File: src/rtl/elevator_pkg.sv
// Shared elevator types: travel-direction encoding and default geometry.
package elevator_pkg;

    typedef enum logic [1:0] {
        DIR_IDLE = 2'b00,
        DIR_UP   = 2'b01,
        DIR_DOWN = 2'b10
    } dir_t;

    localparam int FLOORS_DEFAULT = 8;
    localparam int FW_DEFAULT     = 3;

endpackage

File: src/rtl/call_scheduler_if.sv
// Button/request bus between the car controller and the call scheduler.
// master: drives raw buttons, floor and arrive; slave: the scheduler.
interface call_scheduler_if
    import elevator_pkg::*;
#(
    parameter int FLOORS = FLOORS_DEFAULT,
    parameter int FW     = FW_DEFAULT
);

    logic [FLOORS-1:0] upcall_input;
    logic [FLOORS-1:0] downcall_input;
    logic [FLOORS-1:0] floor_btn_input;
    logic [FW-1:0]     floor;
    logic              arrive;
    logic [FLOORS-1:0] upcall;
    logic [FLOORS-1:0] downcall;
    logic [FLOORS-1:0] floor_btn;
    logic              nextup;
    logic              nextdown;
    logic              stop_here;
    logic              pending;

    modport master (
        output upcall_input, downcall_input, floor_btn_input, floor, arrive,
        input  upcall, downcall, floor_btn, nextup, nextdown, stop_here, pending
    );

    modport slave (
        input  upcall_input, downcall_input, floor_btn_input, floor, arrive,
        output upcall, downcall, floor_btn, nextup, nextdown, stop_here, pending
    );

endinterface

File: src/rtl/call_latch.sv
// Per-vector call latch: press-edge detection on a raw level input, set on
// edge (or toggle when TOGGLE_EN), clear has priority over set. Bits outside
// MASK can never latch.
module call_latch #(
    parameter int                FLOORS    = 8,
    parameter logic [FLOORS-1:0] MASK      = '1,
    parameter bit                TOGGLE_EN = 1'b0
) (
    input  logic              clk,
    input  logic              rst,
    input  logic [FLOORS-1:0] raw_i,
    input  logic [FLOORS-1:0] clr_i,
    output logic [FLOORS-1:0] lat_o
);

    logic [FLOORS-1:0] prev_q;
    logic [FLOORS-1:0] lat_q;
    logic [FLOORS-1:0] lat_d;
    logic [FLOORS-1:0] press_w;

    // Next latch value: rising edges set (or toggle), clears always win.
    always_comb begin
        press_w = raw_i & ~prev_q & MASK;
        if (TOGGLE_EN) begin
            lat_d = (lat_q ^ press_w) & ~clr_i;
        end else begin
            lat_d = (lat_q | press_w) & ~clr_i;
        end
    end

    // Previous-level and latch registers.
    always_ff @(posedge clk or negedge rst) begin
        if (!rst) begin
            prev_q <= '0;
            lat_q  <= '0;
        end else begin
            prev_q <= raw_i;
            lat_q  <= lat_d;
        end
    end

    assign lat_o = lat_q;

endmodule

File: src/rtl/call_scheduler.sv
// Call bookkeeping and LOOK-style direction arbiter for the elevator car.
// Optional feature macro: CAR_CALL_CANCEL_EN -- a fresh press on an already
// latched car-panel call cancels it. Hall calls never toggle.
module call_scheduler
    import elevator_pkg::*;
#(
    parameter int FLOORS = FLOORS_DEFAULT,
    parameter int FW     = FW_DEFAULT
) (
    input  logic           clk,
    input  logic           rst,
    call_scheduler_if.slave bus
);

    // Top-floor up call and bottom-floor down call do not exist.
    localparam logic [FLOORS-1:0] UP_MASK = ~(FLOORS'(1) << (FLOORS - 1));
    localparam logic [FLOORS-1:0] DN_MASK = ~FLOORS'(1);
`ifdef CAR_CALL_CANCEL_EN
    localparam bit FB_TOGGLE = 1'b1;
`else
    localparam bit FB_TOGGLE = 1'b0;
`endif

    dir_t              state_q;
    dir_t              state_d;
    logic [FLOORS-1:0] up_lat;
    logic [FLOORS-1:0] dn_lat;
    logic [FLOORS-1:0] fb_lat;
    logic [FLOORS-1:0] req;
    logic [FLOORS-1:0] sel;
    logic [FLOORS-1:0] hit;
    logic [FLOORS-1:0] clr_up;
    logic [FLOORS-1:0] clr_dn;
    logic [FLOORS-1:0] clr_fb;
    logic [FW-1:0]     floor_w;
    logic              above;
    logic              below;
    logic              up_f;
    logic              dn_f;
    logic              fb_f;
    logic              stop_w;

    assign floor_w = bus.floor;

    call_latch #(.FLOORS(FLOORS), .MASK(UP_MASK), .TOGGLE_EN(1'b0)) u_up (
        .clk(clk), .rst(rst), .raw_i(bus.upcall_input), .clr_i(clr_up), .lat_o(up_lat)
    );

    call_latch #(.FLOORS(FLOORS), .MASK(DN_MASK), .TOGGLE_EN(1'b0)) u_dn (
        .clk(clk), .rst(rst), .raw_i(bus.downcall_input), .clr_i(clr_dn), .lat_o(dn_lat)
    );

    call_latch #(.FLOORS(FLOORS), .MASK('1), .TOGGLE_EN(FB_TOGGLE)) u_fb (
        .clk(clk), .rst(rst), .raw_i(bus.floor_btn_input), .clr_i(clr_fb), .lat_o(fb_lat)
    );

    // Requests above/below the car; out-of-range floors select nothing.
    always_comb begin
        req   = up_lat | dn_lat | fb_lat;
        above = 1'b0;
        below = 1'b0;
        sel   = '0;
        for (int i = 0; i < FLOORS; i++) begin
            if (i > int'(floor_w)) above = above | req[i];
            if (i < int'(floor_w)) below = below | req[i];
            sel[i] = (i == int'(floor_w));
        end
        up_f = |(up_lat & sel);
        dn_f = |(dn_lat & sel);
        fb_f = |(fb_lat & sel);
    end

    // Halt decision and arrive clears, both depending on travel direction.
    always_comb begin
        hit    = bus.arrive ? sel : '0;
        clr_fb = hit;
        clr_up = hit;
        clr_dn = hit;
        stop_w = fb_f | up_f | dn_f;
        case (state_q)
            DIR_UP: begin
                stop_w = fb_f | up_f | (!above & dn_f);
                clr_dn = above ? '0 : hit;
            end
            DIR_DOWN: begin
                stop_w = fb_f | dn_f | (!below & up_f);
                clr_up = below ? '0 : hit;
            end
            default: ;
        endcase
    end

    // Direction next state: keep going while work remains ahead, else reverse.
    always_comb begin
        state_d = state_q;
        case (state_q)
            DIR_UP:   state_d = above ? DIR_UP   : (below ? DIR_DOWN : DIR_IDLE);
            DIR_DOWN: state_d = below ? DIR_DOWN : (above ? DIR_UP   : DIR_IDLE);
            default:  state_d = above ? DIR_UP   : (below ? DIR_DOWN : DIR_IDLE);
        endcase
    end

    // Direction state register.
    always_ff @(posedge clk or negedge rst) begin
        if (!rst) begin
            state_q <= DIR_IDLE;
        end else begin
            state_q <= state_d;
        end
    end

    assign bus.upcall    = up_lat;
    assign bus.downcall  = dn_lat;
    assign bus.floor_btn = fb_lat;
    assign bus.nextup    = (state_q == DIR_UP);
    assign bus.nextdown  = (state_q == DIR_DOWN);
    assign bus.stop_here = stop_w;
    assign bus.pending   = |req;

endmodule

File: src/flat_wrapper.sv
// flat-port wrapper written by rule: the top's interface ports become plain ports
module call_scheduler_flat import elevator_pkg::*;
#(
    parameter int FLOORS = FLOORS_DEFAULT,
    parameter int FW     = FW_DEFAULT
)
  (clk, rst, bus_upcall_input, bus_downcall_input, bus_floor_btn_input, bus_floor, bus_arrive, bus_upcall, bus_downcall, bus_floor_btn, bus_nextup, bus_nextdown, bus_stop_here, bus_pending);
  call_scheduler_if #(.FLOORS(FLOORS), .FW(FW)) bus_i ();
  input  logic clk;
  input  logic rst;
  input wire logic [$bits(bus_i.upcall_input)-1:0] bus_upcall_input;
  input wire logic [$bits(bus_i.downcall_input)-1:0] bus_downcall_input;
  input wire logic [$bits(bus_i.floor_btn_input)-1:0] bus_floor_btn_input;
  input wire logic [$bits(bus_i.floor)-1:0] bus_floor;
  input wire logic [$bits(bus_i.arrive)-1:0] bus_arrive;
  output wire logic [$bits(bus_i.upcall)-1:0] bus_upcall;
  output wire logic [$bits(bus_i.downcall)-1:0] bus_downcall;
  output wire logic [$bits(bus_i.floor_btn)-1:0] bus_floor_btn;
  output wire logic [$bits(bus_i.nextup)-1:0] bus_nextup;
  output wire logic [$bits(bus_i.nextdown)-1:0] bus_nextdown;
  output wire logic [$bits(bus_i.stop_here)-1:0] bus_stop_here;
  output wire logic [$bits(bus_i.pending)-1:0] bus_pending;
  assign bus_i.upcall_input = bus_upcall_input;
  assign bus_i.downcall_input = bus_downcall_input;
  assign bus_i.floor_btn_input = bus_floor_btn_input;
  assign bus_i.floor = bus_floor;
  assign bus_i.arrive = bus_arrive;
  assign bus_upcall = bus_i.upcall;
  assign bus_downcall = bus_i.downcall;
  assign bus_floor_btn = bus_i.floor_btn;
  assign bus_nextup = bus_i.nextup;
  assign bus_nextdown = bus_i.nextdown;
  assign bus_stop_here = bus_i.stop_here;
  assign bus_pending = bus_i.pending;
  call_scheduler #(.FLOORS(FLOORS), .FW(FW)) u_core (.clk(clk), .rst(rst), .bus(bus_i));
endmodule
File: config.mk
export PLATFORM = ihp-sg13g2
export DESIGN_NAME = call_scheduler_flat
export DESIGN_NICKNAME = d
export VERILOG_FILES = /design/src/rtl/elevator_pkg.sv /design/src/rtl/call_scheduler_if.sv /design/src/rtl/call_latch.sv /design/src/rtl/call_scheduler.sv /design/src/flat_wrapper.sv
export SDC_FILE = /design/constraint.sdc
export NUM_CORES = 1
export LEC_CHECK = 0
export BUFFER_PORTS_ARGS = -buffer_cell sg13g2_buf_4
export CAP_MARGIN = 20
export CORE_MARGIN = 25
export CORE_UTILIZATION = 38
export CTS_CLUSTER_SIZE = 5
export DETAILED_ROUTE_END_ITERATION = 10
export GPL_TIMING_DRIVEN = 0
export HOLD_SLACK_MARGIN = 0.15
export MAX_ROUTING_LAYER = Metal4
export SLEW_MARGIN = 20
export SYNTH_ARGS = -nofsm -noshare
export SYNTH_HDL_FRONTEND = slang
export SYNTH_SLANG_ARGS = --single-unit
File: constraint.sdc
create_clock -name clk -period 1.4 [get_ports clk]
set_clock_uncertainty 0.05 [all_clocks]
set_input_delay 0.28 -clock clk [delete_from_list [all_inputs] [get_ports clk]]
set_output_delay 0.28 -clock clk [all_outputs]
set_load 0.01 [all_outputs]
==> flow_summary.json, run 1 <==
{
  "yosysWarnings": 1,
  "violations": "setup timing",
  "hold_class": "reg2reg",
  "power_density_nw_per_um2": 523.3,
  "stdcell_count": 330,
  "wirelength_um": 9128,
  "io_buffers": 52,
  "gp_congestion": 0.6180,
  "clk_pin_slew_ns": 0.05,
  "track_usage_pct": 7.774,
  "drive_gt1_share_pct": 30.00,
  "reg2reg_depth": 8,
  "ys_types": 26,
  "synth_compound_area_share_pct": 12.53,
  "rows": 26,
  "tap_cells": 0,
  "wl_metal4_um": 143,
  "die_y_um": 151.8,
  "rsz0062_at_grt": "yes",
  "nets": 362,
  "hold_viol": 0,
  "synthXorXnorAreaFrac_pct": 0,
  "r2r-end": "u_core.u_dn.lat_o[6]",
  "maxCapViolCount": 0,
  "end_kind": "primary output",
  "synth_mux_area_share_pct": 5.251,
  "dr.pass1.iters": 4,
  "syn_area_sq_um": 3939,
  "ff2ff_setup_slack_ns": 0.05,
  "wl_metal2_um": 4701,
  "worst_pin_slew_ns": 0.2263,
  "grt_pass1_wl_um": 14280,
  "syn_nets": 233,
  "synth_seq_cells": 48,
  "cp_max_fo": 8,
  "finish.instance_area_sq_um": 5558,
  "vias": 1835,
  "cts_root_buffer": "buf_4",
  "place_inst": 269,
  "dieArea_sq_um": 23050,
  "fillers": 534,
  "place_ws_ns": -0.3214,
  "cellLeakagePower_nw": 318.5,
  "antenna_found_initial": 0,
  "timing.slew.headroom_pct": 90.98,
  "ant_nets": 0,
  "power_mw": 2.908,
  "start_util_pct": 39.57,
  "worstSetupPathType": "in2out",
  "worstPathArrival_ns": 1.37,
  "clkLatencyLatePin_ns": 0.24,
  "vias_per_cell": 5.561,
  "placed_cell_area_sq_um": 4795,
  "yosysSeqAreaShare_pct": 59.70,
  "fin_tns_setup_ns": -0.3119,
  "final_util_pct": 55.83,
  "min_from": "u_core.u_dn.lat_o[0]",
  "min_period_ns": 1.704,
  "maxSlewViolCount": 0,
  "grt_pass1_vias": 2019,
  "clkSinkCount": 48,
  "layout_commonest_cell": "buf_4",
  "drt_iter0_drc": 65,
  "peakVddDrop_mv": 3.382,
  "setup_violations": 2,
  "fin_crit_sh_pct": 121.7,
  "yosys.area_share.simple_pct": 15.25,
  "htree_levels": 3,
  "route.metal3.wl_um": 4283,
  "dpl.hpwl_um": 6697,
  "die-width_um": 151.8,
  "multi_input_area_sq_um": 1308,
  "drc": 0,
  "grt_start_max_net_pins": 9,
  "ys.flop_type": "dfrbpq_1",
  "syn_area_per_cell_sq_um": 19.40,
  "grt_overflow": 0,
  "avgRoutedWirePerCell_um": 27.66,
  "startpoint_type": "input port",
  "min_path_cells": 2,
  "holdWs_ns": 0.2497,
  "regArea_sq_um": 2388,
  "synthCells": 203,
  "finalWorstSetupSlack_ns": -0.3044,
  "r2r-start": "u_core.u_fb.lat_o[2]",
  "diodes": 0,
  "cts.path.max_buffers": 2,
  "fmax_mhz": 586.7,
  "core_area_sq_um": 9954,
  "synth_comb_area_leader": "simple AND/OR/NAND/NOR gates",
  "cts_tree": "done",
  "cp_data_required_time_ns": 1.07,
  "worstHoldEndpoint": "u_core.u_dn.lat_o[0]",
  "drv_fanout": 0,
  "final_cell_mix": "64 x buf_4, 42 x buf_1, 38 x a21oi_1, 28 x dfrbpq_1, 27 x inv_1",
  "numCtsBuffers": 9,
  "area_delta_synth_final_pct": 41.09,
  "status": "complete, but fails checks",
  "ios": 58
}
[cells in the mapped netlist (all sizes together), types with 3 or more instances]
master	number	share of area (%)
a21o	4	1.3
nor2b	5	1.2
mux4	4	3.9
nor3	10	3.6
o21ai	4	0.92
nand4	6	1.7
a21oi	38	8.8
and2	5	1.2
a22oi	3	0.83
nand2	8	1.5
mux2	3	1.4
inv	27	3.7
buf	8	3.5
nor2	17	3.1
dfrbpq	48	60
nand2b	4	0.92
[where the power goes]
| group | internal (mW) | switching, mW | total [mW] |
|---|---|---|---|
| Combinational | 0.235 | 0.168 | 0.403 |
| Sequential | 1.91 | 0.0558 | 1.97 |
| Clock | 0.237 | 0.301 | 0.538 |
[critical path: stages]
cell,delay (ns)
buf_8,0.06
buf_1,0.13
inv_1,0.12
o21ai_1,0.09
a221oi_1,0.20
nand3b_1,0.12
buf_2,0.10
a21o_1,0.10
a21o_1,0.08
buf_4,0.10
[cells by family after synthesis]
logic type / Yosys count
AO/OA/AOI/OAI: 51
multiplexers: 7
buffers and inverters: 35
flip-flops: 48
AND/OR/NAND/NOR: 62
[layout make-up]
class	count	share of cell area, %
buffer	8	2.514
clock buffer	9	2.351
inverter	27	2.644
sequential	48	42.96
multi-input combinational	120	23.54
timing repair buffer	118	25.99
[routing by layer]
metal	share of wire (%)	GRT usage, %
Metal5	0	-
Metal3	47	9.426
Metal4	1.6	0
Metal2	52	13.41
[flip-flops by register name, indices dropped and copies added, names as in the netlist]
register            count
u_core.state_q          2
u_core.u_dn.lat_o       8
u_core.u_dn.prev_q      7
u_core.u_fb.lat_o       8
u_core.u_fb.prev_q      8
u_core.u_up.lat_o       8
u_core.u_up.prev_q      7
[what timing repair did]
item / 4_1_cts / 5_1_grt
resized for setup: 19 / 6
hold buffers: 22 / 0
setup buffers: 26 / 10
hold endpoints to repair: 22 / 0
setup endpoints to repair: 8 / 17
pin swaps: 14 / 9
[worst max path at each step]
stage                                    start       endpoint  slack, ns  cells after the start
after floorplan                   bus_floor[1]  bus_stop_here       0.03                      8
after CTS                 u_core.u_up.lat_o[6]  bus_stop_here      -0.28                      8
after detailed placement          bus_floor[1]  bus_stop_here      -0.32                      9
after global placement            bus_floor[1]  bus_stop_here      -0.25                      9
after global routing      u_core.u_dn.lat_o[4]  bus_stop_here      -0.42                      8
final                             bus_floor[1]  bus_stop_here      -0.30                     10
Note: power is estimated with default switching activity, not from simulation.
==> inputs of run 2 (changes only) <==
--- a/config.mk
+++ b/config.mk
@@ -8,7 +8,7 @@
 export BUFFER_PORTS_ARGS = -buffer_cell sg13g2_buf_4
 export CAP_MARGIN = 20
 export CORE_MARGIN = 25
-export CORE_UTILIZATION = 38
+export CORE_UTILIZATION = 28
 export CTS_CLUSTER_SIZE = 5
 export DETAILED_ROUTE_END_ITERATION = 10
 export GPL_TIMING_DRIVEN = 0
==> flow_summary.json, run 2 (synthesized netlist as in run 1, its figures left out) <==
{
  "power_frac_clock_pct": 17.9,
  "r2r-start": "u_core.u_fb.lat_o[2]",
  "finalWorstSetupSlack_ns": -0.2839,
  "r2r-end": "u_core.state_q[0]",
  "die_y_um": 168.6,
  "rows": 30,
  "worstPathArrival_ns": 1.35,
  "ios": 58,
  "htree_levels": 3,
  "startpoint_type": "flip-flop",
  "end_kind": "primary output",
  "cellLeakagePower_nw": 520.8,
  "diodes": 0,
  "vias": 1906,
  "start_util_pct": 29.42,
  "cp_max_fo": 4,
  "drv_fanout": 0,
  "hold_class": "reg2reg",
  "maxCapViolCount": 0,
  "cts_root_buffer": "buf_4",
  "drt_iter0_drc": 103,
  "dr.pass1.iters": 4,
  "violations": "setup timing",
  "track_usage_pct": 6.457,
  "power_density_nw_per_um2": 514.7,
  "power.internal_mw": 2.394,
  "grt_pass1_vias": 2051,
  "peakVddDrop_mv": 3.233,
  "tap_cells": 0,
  "combPwrFrac_pct": 14.6,
  "timing.slew.headroom_pct": 89.85,
  "crit_start": "u_core.u_fb.lat_o[2]",
  "dieArea_sq_um": 28430,
  "grt_overflow": 0,
  "reg2reg_depth": 6,
  "swShare_pct": 17.68,
  "vias_per_cell": 5.541,
  "clkLatencyLatePin_ns": 0.23,
  "fmax_mhz": 593.8,
  "grt_start_max_net_pins": 9,
  "ff2ff_setup_slack_ns": -0.01,
  "hold_viol": 0,
  "cp_data_required_time_ns": 1.07,
  "final_cell_mix": "62 x buf_4, 57 x buf_1, 38 x a21oi_1, 26 x inv_1, 26 x dfrbpq_1",
  "seq_power_share_pct": 67.5,
  "worstSetupPathType": "reg2out",
  "fin_tns_setup_ns": -0.3269,
  "min_period_ns": 1.684,
  "grt_pass1_wl_um": 14440,
  "io_buffers": 52,
  "die-width_um": 168.6,
  "layout_commonest_cell": "buf_4",
  "place_ws_ns": -0.5996,
  "cts_tree": "done",
  "wirelength_um": 9562,
  "setup_violations": 3,
  "drive_gt1_share_pct": 29.36,
  "ant_nets": 0,
  "nets": 376,
  "avgRoutedWirePerCell_um": 27.80,
  "cp-endpoint": "bus_stop_here",
  "clkSinkCount": 48,
  "drc": 0,
  "rsz0062_at_grt": "yes",
  "antenna_found_initial": 0,
  "fin_crit_sh_pct": 120.3,
  "worst_pin_slew_ns": 0.2544,
  "status": "complete, but fails checks",
  "maxSlewViolCount": 0,
  "numCtsBuffers": 9,
  "gp_congestion": 0.6412,
  "cts.path.max_buffers": 2,
  "area_delta_synth_final_pct": 43.48,
  "core_area_sq_um": 13390,
  "dpl.hpwl_um": 7077,
  "power_switching_mw": 0.5142,
  "clk_pin_slew_ns": 0.04
}
[run 2: worst min path at each step]
stage	from	endpoint	slack [ns]	depth (start not counted)
2_1_floorplan	u_core.u_dn.lat_o[0]	u_core.u_dn.lat_o[0]	0.25	2
3_3_place_gp	u_core.u_dn.lat_o[0]	u_core.u_dn.lat_o[0]	0.25	2
3_5_place_dp	u_core.u_dn.lat_o[0]	u_core.u_dn.lat_o[0]	0.25	2
4_1_cts	u_core.u_dn.lat_o[0]	u_core.u_dn.lat_o[0]	0.25	2
5_1_grt	u_core.u_fb.lat_o[2]	u_core.u_fb.lat_o[2]	0.29	2
6_report	u_core.u_fb.lat_o[2]	u_core.u_fb.lat_o[2]	0.27	2
[run 2: area by class of cell]
type / count / area (sq um)
Timing Repair Buffer: 134 / 1566
Sequential cell: 48 / 2391
Multi-Input combinational cell: 120 / 1308
Inverter: 27 / 148.8
Fill cell: 836 / 7738
Clock buffer: 9 / 130.6
Buffer: 6 / 107.1
[run 2: worst max-delay path, stage by stage (launching register included)]
cell      delay (ns)
dfrbpq_2        0.20
nor3_2          0.14
o21ai_1         0.09
a221oi_1        0.23
nand3b_1        0.16
a21o_1          0.13
a21o_1          0.10
buf_8           0.08
[run 2: metrics by stage]
step,power [mW],hold WS [ns],std cells,util (%),area [sq um]
after floorplan,2.103,0.2494,203,-,3939
after global placement,2.302,0.2474,255,35.05,4694
after detailed placement,2.318,0.2534,270,35.87,4803
after CTS,2.925,0.2490,338,42.03,5628
after global routing,3.025,0.2877,344,42.21,5652
final,2.909,0.2705,344,42.21,5652
[run 2: power groups by stage]
| stage | combinational (mW) | sequential, mW | clock, mW |
|---|---|---|---|
| floorplan | 0.126 | 1.98 | 0 |
| global placement | 0.320 | 1.98 | 0 |
| detailed placement | 0.333 | 1.98 | 0 |
| CTS | 0.414 | 1.97 | 0.541 |
| global route | 0.470 | 1.97 | 0.584 |
| finish | 0.426 | 1.96 | 0.520 |
[run 2: what timing repair did]
item | 4_1_cts | 5_1_grt
endpoints found under the setup margin | 9 | 16
setup buffers | 41 | 18
gates resized for setup | 29 | 3
hold buffers | 22 | 0
pin swaps | 16 | 12
hold endpoints to repair | 22 | 0
[run 2: metal layers]
| metal | global-route usage [%] | vias up | share of wire [%] | wire [um] |
|---|---|---|---|---|
| Metal1 | - | 1020 | - | - |
| Metal2 | 11.08 | 821 | 49 | 4714 |
| Metal4 | 0.2990 | 0 | 5.6 | 539 |
| Metal3 | 7.648 | 65 | 45 | 4308 |
| Metal5 | - | - | 0 | 0 |
==> inputs of run 3 (changes only) <==
--- a/config.mk
+++ b/config.mk
@@ -9,10 +9,11 @@
 export CAP_MARGIN = 20
 export CORE_MARGIN = 25
 export CORE_UTILIZATION = 28
+export CTS_BUF_LIST = sg13g2_buf_8
 export CTS_CLUSTER_SIZE = 5
 export DETAILED_ROUTE_END_ITERATION = 10
 export GPL_TIMING_DRIVEN = 0
-export HOLD_SLACK_MARGIN = 0.15
+export HOLD_SLACK_MARGIN = 0.03
 export MAX_ROUTING_LAYER = Metal4
 export SLEW_MARGIN = 20
 export SYNTH_ARGS = -nofsm -noshare
==> constraint.sdc (replaced) <==
create_clock -name clk -period 1.9 [get_ports clk]
set_clock_uncertainty 0.05 [all_clocks]
set_input_delay 0.38 -clock clk [delete_from_list [all_inputs] [get_ports clk]]
set_output_delay 0.38 -clock clk [all_outputs]
set_load 0.01 [all_outputs]
==> flow_summary.json, run 3 (synthesized netlist as in run 1, its figures left out) <==
{
  "clkSinkCount": 48,
  "io_buffers": 52,
  "numCtsBuffers": 9,
  "grt_overflow": 0,
  "hold_viol": 0,
  "worst_pin_slew_ns": 0.2591,
  "grt_pass1_wl_um": 12890,
  "cp_data_required_time_ns": 1.47,
  "maxSlewViolCount": 0,
  "power_mw": 2.283,
  "top_layer": "Metal4",
  "wl_metal2_um": 4415,
  "end_kind": "primary output",
  "cts.path.max_buffers": 2,
  "rows": 30,
  "fin_crit_sh_pct": 95.88,
  "startpoint_type": "input port",
  "cts_tree": "done",
  "dr.pass1.iters": 4,
  "min_from": "u_core.u_up.lat_o[7]",
  "nets": 320,
  "cp_max_fo": 8,
  "dieArea_sq_um": 28430,
  "timing.slew.headroom_pct": 89.67,
  "vias_per_cell": 5.955,
  "clk_pin_slew_ns": 0.03,
  "ant_nets": 0,
  "final_cell_mix": "54 x buf_4, 42 x dfrbpq_1, 38 x a21oi_1, 26 x inv_1, 21 x buf_1",
  "clkLatencyLatePin_ns": 0.17,
  "fillers": 851,
  "wl_metal4_um": 182,
  "track_usage_pct": 5.858,
  "die-width_um": 168.6,
  "route.metal3.wl_um": 4103,
  "antenna_found_initial": 0,
  "cts_root_buffer": "buf_8",
  "status": "complete, no violations",
  "hold_class": "reg2reg",
  "start_util_pct": 29.42,
  "r2r-end": "u_core.state_q[0]",
  "power_density_nw_per_um2": 444.2,
  "htree_levels": 3,
  "reg2reg_depth": 7,
  "diodes": 0,
  "placed_cell_area_sq_um": 4803,
  "drc": 0,
  "peakVddDrop_mv": 3.807,
  "layout_commonest_cell": "buf_4",
  "r2r-start": "u_core.u_up.lat_o[0]",
  "maxCapViolCount": 0,
  "avgRoutedWirePerCell_um": 30.21,
  "dpl.hpwl_um": 7077,
  "drv_fanout": 0,
  "worstHoldEndpoint": "u_core.u_up.lat_o[7]",
  "drt_iter0_drc": 109,
  "wirelength_um": 8701,
  "finish.instance_area_sq_um": 5140,
  "worstSetupPathType": "in2out",
  "gp_congestion": 0.6412,
  "grt_pass1_vias": 1793,
  "vias": 1715,
  "setup_violations": 0,
  "worstPathArrival_ns": 1.39,
  "cellLeakagePower_nw": 547.9,
  "area_delta_synth_final_pct": 30.49,
  "ff2ff_setup_slack_ns": 0.57,
  "die_y_um": 168.6,
  "min_period_ns": 1.822,
  "fmax_mhz": 548.9,
  "drive_gt1_share_pct": 30.21,
  "core_area_sq_um": 13390,
  "grt_start_max_net_pins": 9,
  "ios": 58,
  "tap_cells": 0,
  "final_util_pct": 38.39,
  "min_path_cells": 2
}
-- run 3: layer usage --
metal | vias up | track usage, %
Metal5 | - | -
Metal4 | 0 | 0
Metal3 | 36 | 7.257
Metal2 | 769 | 9.915
Metal1 | 910 | -
-- run 3: worst max path at each step --
stage,start,to,slack (ns)
after floorplan,bus_floor[1],bus_stop_here,0.33
after global placement,bus_floor[1],bus_stop_here,0.04
after detailed placement,bus_floor[1],bus_stop_here,-0.30
after CTS,u_core.u_up.lat_o[0],bus_stop_here,0.02
after global routing,u_core.u_fb.lat_o[7],bus_stop_here,-0.03
final,bus_floor[0],bus_stop_here,0.08
-- run 3: repair_timing --
item	in CTS	in global routing
pin swaps	1	10
gates cloned	0	0
endpoints found under the setup margin	1	1
hold buffers	0	0
resized for setup	8	10
setup buffers	1	9
-- run 3: area by class of cell --
cell class,count,area (sq um),area share [%]
buffer,7,130.6,2.541
clock buffer,9,212.3,4.130
inverter,27,152.4,2.965
multi-input combinational,120,1308,25.45
sequential,48,2362,45.96
timing repair buffer,77,974.3,18.96
-- run 3: worst max-delay path, stage by stage --
cell      delay [ns]
buf_8           0.05
buf_2           0.11
and2_1          0.13
a22oi_1         0.08
nand4_1         0.07
nand3b_1        0.15
buf_8           0.12
a21o_1          0.11
a21o_1          0.11
buf_4           0.08
-- run 3: through the flow --
stage               setup WS (ns)  cells  setup TNS [ns]  hold slack (ns)
floorplan                  0.3339    203               0           0.2494
global placement          0.03568    255               0           0.2474
detailed placement        -0.2996    270         -0.2996           0.2534
CTS                       0.01567    280               0           0.2354
global route             -0.02714    288        -0.02714           0.2282
finish                    0.07822    288               0           0.2451
-- run 3: report_power, final --
| part | switching (mW) | internal (mW) |
|---|---|---|
| clock network | 0.236 | 0.348 |
| registers | 0.0505 | 1.40 |
| logic | 0.104 | 0.141 |
